### src/rtl/sram_ctrl_pkg.sv
// Shared types and defaults for the single-port SRAM RW arbiter.
// Build option: define INIT_CLEAR_EN to zero the macro after every reset.
package sram_ctrl_pkg;

  localparam int SRAM_DATA_WIDTH = 2;
  localparam int SRAM_ADDR_WIDTH = 4;
  // Handshake edge to rvalid edge; set by the macro's registered read path.
  localparam int READ_LAT        = 2;

  typedef enum logic {
    INIT = 1'b0,
    RUN  = 1'b1
  } state_t;

  typedef enum logic {
    REQ0 = 1'b0,
    REQ1 = 1'b1
  } req_id_t;

  // One stage of the read-return shift register.
  typedef struct packed {
    logic    vld;
    req_id_t id;
  } rd_slot_t;

endpackage

### src/rtl/sram_rr_arb2.sv
// Two-way round-robin arbiter. The grant is combinational; the pointer moves
// to the other requester after every accepted request.
module sram_rr_arb2
  import sram_ctrl_pkg::*;
(
  input  logic       i_clk,
  input  logic       i_rst,
  input  logic       i_en,
  input  logic [1:0] i_valid,
  output logic [1:0] o_grant
);

  req_id_t r_ptr;

  // Grant: a lone requester always wins, a tie goes to the pointer.
  always_comb begin
    o_grant = 2'b00;
    if (i_en) begin
      if (i_valid == 2'b11) begin
        o_grant = (r_ptr == REQ0) ? 2'b01 : 2'b10;
      end else begin
        o_grant = i_valid;
      end
    end else begin
      o_grant = 2'b00;
    end
  end

  // Pointer: after an accept, favour the requester that was not served.
  always_ff @(posedge i_clk) begin
    if (i_rst) begin
      r_ptr <= REQ0;
    end else if (o_grant != 2'b00) begin
      r_ptr <= o_grant[0] ? REQ1 : REQ0;
    end else begin
      r_ptr <= r_ptr;
    end
  end

endmodule

### src/rtl/sram_rw_arbiter.sv
// Shares the RW port of one OpenRAM single-port macro between two requesters.
// Macro pins are driven from registers; dout0 is captured READ_LAT edges
// after the accepting edge. Build option INIT_CLEAR_EN adds a post-reset
// sweep that writes zero to every address before requests are accepted.
module sram_rw_arbiter
  import sram_ctrl_pkg::*;
#(
  parameter int DATA_WIDTH = SRAM_DATA_WIDTH,
  parameter int ADDR_WIDTH = SRAM_ADDR_WIDTH
) (
  input  logic                  clk0,
  input  logic                  rst0,
  input  logic                  req0_valid,
  output logic                  req0_ready,
  input  logic                  req0_we,
  input  logic [ADDR_WIDTH-1:0] req0_addr,
  input  logic [DATA_WIDTH-1:0] req0_wdata,
  output logic                  req0_rvalid,
  output logic [DATA_WIDTH-1:0] req0_rdata,
  input  logic                  req1_valid,
  output logic                  req1_ready,
  input  logic                  req1_we,
  input  logic [ADDR_WIDTH-1:0] req1_addr,
  input  logic [DATA_WIDTH-1:0] req1_wdata,
  output logic                  req1_rvalid,
  output logic [DATA_WIDTH-1:0] req1_rdata,
  output logic                  sram_csb0,
  output logic                  sram_web0,
  output logic [ADDR_WIDTH-1:0] sram_addr0,
  output logic [DATA_WIDTH-1:0] sram_din0,
  input  logic [DATA_WIDTH-1:0] sram_dout0,
  output logic                  init_done
);

`ifdef INIT_CLEAR_EN
  localparam logic [ADDR_WIDTH:0] L_DEPTH = {1'b1, {ADDR_WIDTH{1'b0}}};
  localparam state_t L_RST_STATE = INIT;
`else
  localparam state_t L_RST_STATE = RUN;
`endif

  state_t                r_state;
  state_t                w_state_nxt;
  logic                  r_init_done;
  logic                  w_clr_issue;
  logic [ADDR_WIDTH-1:0] w_clr_addr;
  logic                  w_run;
  logic [1:0]            w_grant;
  logic                  w_xfer;
  req_id_t               w_id;
  logic                  w_we;
  logic [ADDR_WIDTH-1:0] w_addr;
  logic [DATA_WIDTH-1:0] w_wdata;
  logic                  r_csb;
  logic                  r_web;
  logic [ADDR_WIDTH-1:0] r_addr;
  logic [DATA_WIDTH-1:0] r_din;
  rd_slot_t              r_pipe [READ_LAT];
  logic                  r_rvalid0;
  logic                  r_rvalid1;
  logic [DATA_WIDTH-1:0] r_rdata0;
  logic [DATA_WIDTH-1:0] r_rdata1;

`ifdef INIT_CLEAR_EN
  logic [ADDR_WIDTH:0]   r_clr_cnt;

  // Sweep counter: one address per cycle while INIT, restarts on reset.
  always_ff @(posedge clk0) begin
    if (rst0) begin
      r_clr_cnt <= {(ADDR_WIDTH+1){1'b0}};
    end else if (w_clr_issue) begin
      r_clr_cnt <= r_clr_cnt + {{ADDR_WIDTH{1'b0}}, 1'b1};
    end else begin
      r_clr_cnt <= r_clr_cnt;
    end
  end
`endif

  // State register.
  always_ff @(posedge clk0) begin
    if (rst0) begin
      r_state <= L_RST_STATE;
    end else begin
      r_state <= w_state_nxt;
    end
  end

  // Next state: INIT leaves on the edge after the last sweep address issues.
  always_comb begin
    w_state_nxt = r_state;
    case (r_state)
`ifdef INIT_CLEAR_EN
      INIT: begin
        if (r_clr_cnt == L_DEPTH) begin
          w_state_nxt = RUN;
        end else begin
          w_state_nxt = INIT;
        end
      end
`else
      INIT:    w_state_nxt = RUN;
`endif
      RUN:     w_state_nxt = RUN;
      default: w_state_nxt = L_RST_STATE;
    endcase
  end

  // State outputs: sweep write strobe and address.
  always_comb begin
`ifdef INIT_CLEAR_EN
    w_clr_issue = (r_state == INIT) && (r_clr_cnt != L_DEPTH);
    w_clr_addr  = r_clr_cnt[ADDR_WIDTH-1:0];
`else
    w_clr_issue = 1'b0;
    w_clr_addr  = {ADDR_WIDTH{1'b0}};
`endif
  end

  // init_done rises together with entry into RUN.
  always_ff @(posedge clk0) begin
    if (rst0) begin
      r_init_done <= 1'b0;
    end else begin
      r_init_done <= (w_state_nxt == RUN);
    end
  end

  assign w_run = (r_state == RUN) && r_init_done && !rst0;

  sram_rr_arb2 u_arb (
    .i_clk   (clk0),
    .i_rst   (rst0),
    .i_en    (w_run),
    .i_valid ({req1_valid, req0_valid}),
    .o_grant (w_grant)
  );

  assign req0_ready = w_grant[0];
  assign req1_ready = w_grant[1];
  assign w_xfer     = w_grant[0] | w_grant[1];
  assign w_id       = w_grant[1] ? REQ1 : REQ0;
  assign w_we       = w_grant[1] ? req1_we    : req0_we;
  assign w_addr     = w_grant[1] ? req1_addr  : req0_addr;
  assign w_wdata    = w_grant[1] ? req1_wdata : req0_wdata;

  // Macro pin registers: sweep write, granted op, or deselect holding addr/din.
  always_ff @(posedge clk0) begin
    if (rst0) begin
      r_csb  <= 1'b1;
      r_web  <= 1'b1;
      r_addr <= {ADDR_WIDTH{1'b0}};
      r_din  <= {DATA_WIDTH{1'b0}};
    end else if (w_clr_issue) begin
      r_csb  <= 1'b0;
      r_web  <= 1'b0;
      r_addr <= w_clr_addr;
      r_din  <= {DATA_WIDTH{1'b0}};
    end else if (w_xfer) begin
      r_csb  <= 1'b0;
      r_web  <= !w_we;
      r_addr <= w_addr;
      r_din  <= w_wdata;
    end else begin
      r_csb  <= 1'b1;
      r_web  <= 1'b1;
    end
  end

  // Read-return shift register tagging each accepted read with its requester.
  always_ff @(posedge clk0) begin
    if (rst0) begin
      for (int i = 0; i < READ_LAT; i++) begin
        r_pipe[i] <= '{vld: 1'b0, id: REQ0};
      end
    end else begin
      r_pipe[0] <= '{vld: w_xfer && !w_we, id: w_id};
      for (int i = 1; i < READ_LAT; i++) begin
        r_pipe[i] <= r_pipe[i-1];
      end
    end
  end

  // Capture macro dout into the owning requester's rdata with a one-cycle rvalid.
  always_ff @(posedge clk0) begin
    if (rst0) begin
      r_rvalid0 <= 1'b0;
      r_rvalid1 <= 1'b0;
      r_rdata0  <= {DATA_WIDTH{1'b0}};
      r_rdata1  <= {DATA_WIDTH{1'b0}};
    end else begin
      r_rvalid0 <= r_pipe[READ_LAT-1].vld && (r_pipe[READ_LAT-1].id == REQ0);
      r_rvalid1 <= r_pipe[READ_LAT-1].vld && (r_pipe[READ_LAT-1].id == REQ1);
      if (r_pipe[READ_LAT-1].vld && (r_pipe[READ_LAT-1].id == REQ0)) begin
        r_rdata0 <= sram_dout0;
      end
      if (r_pipe[READ_LAT-1].vld && (r_pipe[READ_LAT-1].id == REQ1)) begin
        r_rdata1 <= sram_dout0;
      end
    end
  end

  assign sram_csb0   = r_csb;
  assign sram_web0   = r_web;
  assign sram_addr0  = r_addr;
  assign sram_din0   = r_din;
  assign req0_rvalid = r_rvalid0;
  assign req1_rvalid = r_rvalid1;
  assign req0_rdata  = r_rdata0;
  assign req1_rdata  = r_rdata1;
  assign init_done   = r_init_done;

endmodule

### config.mk
export PLATFORM = ihp-sg13g2
export DESIGN_NAME = sram_rw_arbiter
export DESIGN_NICKNAME = d
export VERILOG_FILES = /design/src/rtl/sram_ctrl_pkg.sv /design/src/rtl/sram_rr_arb2.sv /design/src/rtl/sram_rw_arbiter.sv
export SDC_FILE = /design/constraint.sdc
export NUM_CORES = 1
export LEC_CHECK = 0
export ABC_AREA = 1
export BUFFER_PORTS_ARGS = -buffer_cell sg13g2_buf_4
export CORE_UTILIZATION = 40
export CTS_BUF_LIST = sg13g2_buf_16
export CTS_CLUSTER_SIZE = 5
export DETAILED_ROUTE_END_ITERATION = 6
export HOLD_SLACK_MARGIN = 0.08
export PLACE_DENSITY = 0.67
export SYNTH_ARGS = -nofsm -noshare
export SYNTH_HDL_FRONTEND = slang
export SYNTH_SLANG_ARGS = --single-unit
### constraint.sdc
create_clock -name clk0 -period 1.25 [get_ports clk0]
set_input_delay 0.1875 -clock clk0 [delete_from_list [all_inputs] [get_ports clk0]]
set_output_delay 0.1875 -clock clk0 [all_outputs]
set_load 0.05 [all_outputs]
==> reports/qor.csv <==
metric,value,unit
outcome,completed,
Avg WL per Cell,18.58,microns
area share of the largest cell type after synthesis,57.20,%
Post-layout nets,191,
Rows,16,
Die Width,100.4,microns
Leak,105.8,nW
area post-placement,0.002342,sq mm
CTS max path bufs,2,
Ys Warns,1,
Metal3 WL,1389,microns
Die Span Y,100.4,microns
max-slew violations,0,
max-fanout violation count,0,
first-pass GRT wire length,5054,microns
"worst slack, placed",0.1965,ns
critical path class,flip-flop to flip-flop,
Startpoint Class,flip-flop,
Worst EP required,1.26,ns
drt total wl,3140,microns
IO Count,37,
Root Buffer,buf_16,
"Cell Area, Synth",0.001713,sq mm
Initial Util,43.70,%
Commonest cells post-synth,"dfrbpq_1 (20), nand2_1 (17), inv_1 (16)",
synth top area cells,"dfrbpq_1 (57%), nand2_1 (7.2%), a21oi_1 (5.3%)",
final-report hold violation count,0,
DRC,0,
RSZ-0062 raised after global routing,no,
n_taps,0,
Synth Register Bits,20,
power per standard cell area,721.5,mW/mm^2
Routed Antenna Nets,0,
Area Growth Syn to Fin,50.00,%
final instance area,0.002569,sq mm
CTS Buf Count,5,
Cell variety after synth,17,
Fin Setup TNS,0,ns
share of cells above drive strength 1,28.40,%
wl on Metal2,1751,microns
Metal4 Wirelength,0,microns
CTS sink count,20,
"Critical Path, Cell by Cell","inv_2, nor2_2, nor2b_2, buf_1, nand2_1, nor2b_1, nor2_1",
Crit-path slowest cell,dfrbpq_1,
ys flop type,dfrbpq_1,
Gate Count Post-Synth,111,
CTS Hold Buffers Added,0,
max frequency,973.0,MHz
Post-CTS Setup Bufs,0,
Vias/cell,4.444,
clk slew on worst S/H paths,0.02,ns
drt pass-1 iters,5,
H-tree depth,2,
CP Max Fanout,8,
Worst Path Arrival,1.04,ns
core box area,0.003919,sq mm
Detailed Place HPWL,2605,microns
die area,0.01009,sq mm
# fillers,197,
gr usage total,5.068,%
Ant. Diodes,0,
post-cts sizing count,0,
CTS tree,done,
"slowest stage delay, CP",0.21,ns
Iteration-0 DRC Markers,54,
largest delay contributor family on the critical path,simple AND/OR/NAND/NOR gates,
worst min path class,input pin to flip-flop,
max-cap violations,0,
detailed-route via count,751,
final setup margin,0.2222,ns
Post-Syn Area per Cell,15.43,sq um
Final min period,1.028,ns
vias in the first global route,805,
Clock Latency Late Sink,0.13,ns
part of the Yosys area used for sequential elements,57.20,%
Slew @ Worst Pin,0.3125,ns
number of buffers added on ports,36,
routability congestion estimate,0.5388,
final clock skew,0.001907,ns
crit share post-route,82.22,%
CP Capture Type,flip-flop,
most common cell in the netlist,dfrbpq_1,
Final Util,65.56,%
final setup vio count,0,
Slew headroom,87.54,%
pin count of the biggest net entering global routing,9,
largest area contributor in the netlist,dfrbpq_1,
Peak VDD IR,10.41,mV
GRT overflow,0,
initial antenna violation count,0,
sum of buffers and inverters on the critical path,2,
-- report_power, final --
group | internal, mW | switching (mW)
clock | 0.581 | 0.200
sequential | 0.896 | 0.00900
combinational | 0.0752 | 0.0929
total | 1.55 | 0.301
-- kinds of logic after synthesis --
group	Yosys count	share of synthesized area [%]
buf+inv	23	9.004
simple gates	51	24.89
compound gates	16	8.475
other cells	1	0.4237
flops	20	57.20
-- layout by cell type, fill, tap and decap left out, types with 2 or more instances in the layout --
cell type,netlist,layout
buf_4,0,36
dfrbpq_1,20,20
tiehi,1,20
nand2_1,17,17
inv_1,16,16
nor2b_1,10,10
a21oi_1,10,10
nand3_1,9,9
nor2_1,9,9
o21ai_1,6,6
buf_16,0,5
inv_2,3,3
nor2b_2,2,2
buf_1,3,2
-- metal layers --
layer | part of all wire, % | GRT usage [%]
Metal2 | 56 | 13.85
Metal3 | 44 | 7.234
Metal4 | 0 | 0
Metal5 | 0 | 0
-- area by class of cell --
type | count | area, sq um | area share (%)
Multi-Input combinational cell | 67 | 571.5 | 22.25
Timing Repair Buffer | 38 | 537.1 | 20.90
Inverter | 19 | 108.9 | 4.237
Clock buffer | 5 | 226.8 | 8.828
Tie cell | 20 | 145.2 | 5.650
Sequential cell | 20 | 979.8 | 38.14
-- worst paths after layout --
path | startpoint | end | slack [ns] | cells past startpoint
min reg2reg | r_pipe[0][1] | r_pipe[0][3] | 0.26 | 1
max reg2reg | init_done | sram_din0[1] | 0.22 | 7
min | rst0 | r_pipe[0][3] | 0.20 | 2
max | init_done | sram_din0[1] | 0.22 | 7
-- worst reg2reg max path, delay by kind of cell, from the launching register on --
kind	cells	stage delay, ns
AND/OR/NAND/NOR	5	0.46
buffers and inverters	2	0.23
flip-flops	1	0.21
-- registers in the layout, summed over array words and instances (netlist names) --
| name | count |
|---|---|
| req0_rvalid | 1 |
| req1_rvalid | 1 |
| init_done | 1 |
| sram_din0 | 2 |
| r_pipe | 4 |
| sram_addr0 | 4 |
| sram_web0 | 1 |
| req1_rdata | 2 |
| sram_csb0 | 1 |
| req0_rdata | 2 |
| u_arb.r_ptr | 1 |
-- through the flow --
step                hold WS, ns  total power [mW]  std cells
floorplan                0.2403             1.006        130
global placement         0.2513             1.078        164
detailed placement       0.2534             1.080        164
CTS                      0.1984             1.869        169
global route             0.1978             1.912        169
finish                   0.2024             1.854        169
Power figures use the tool's default switching activity.
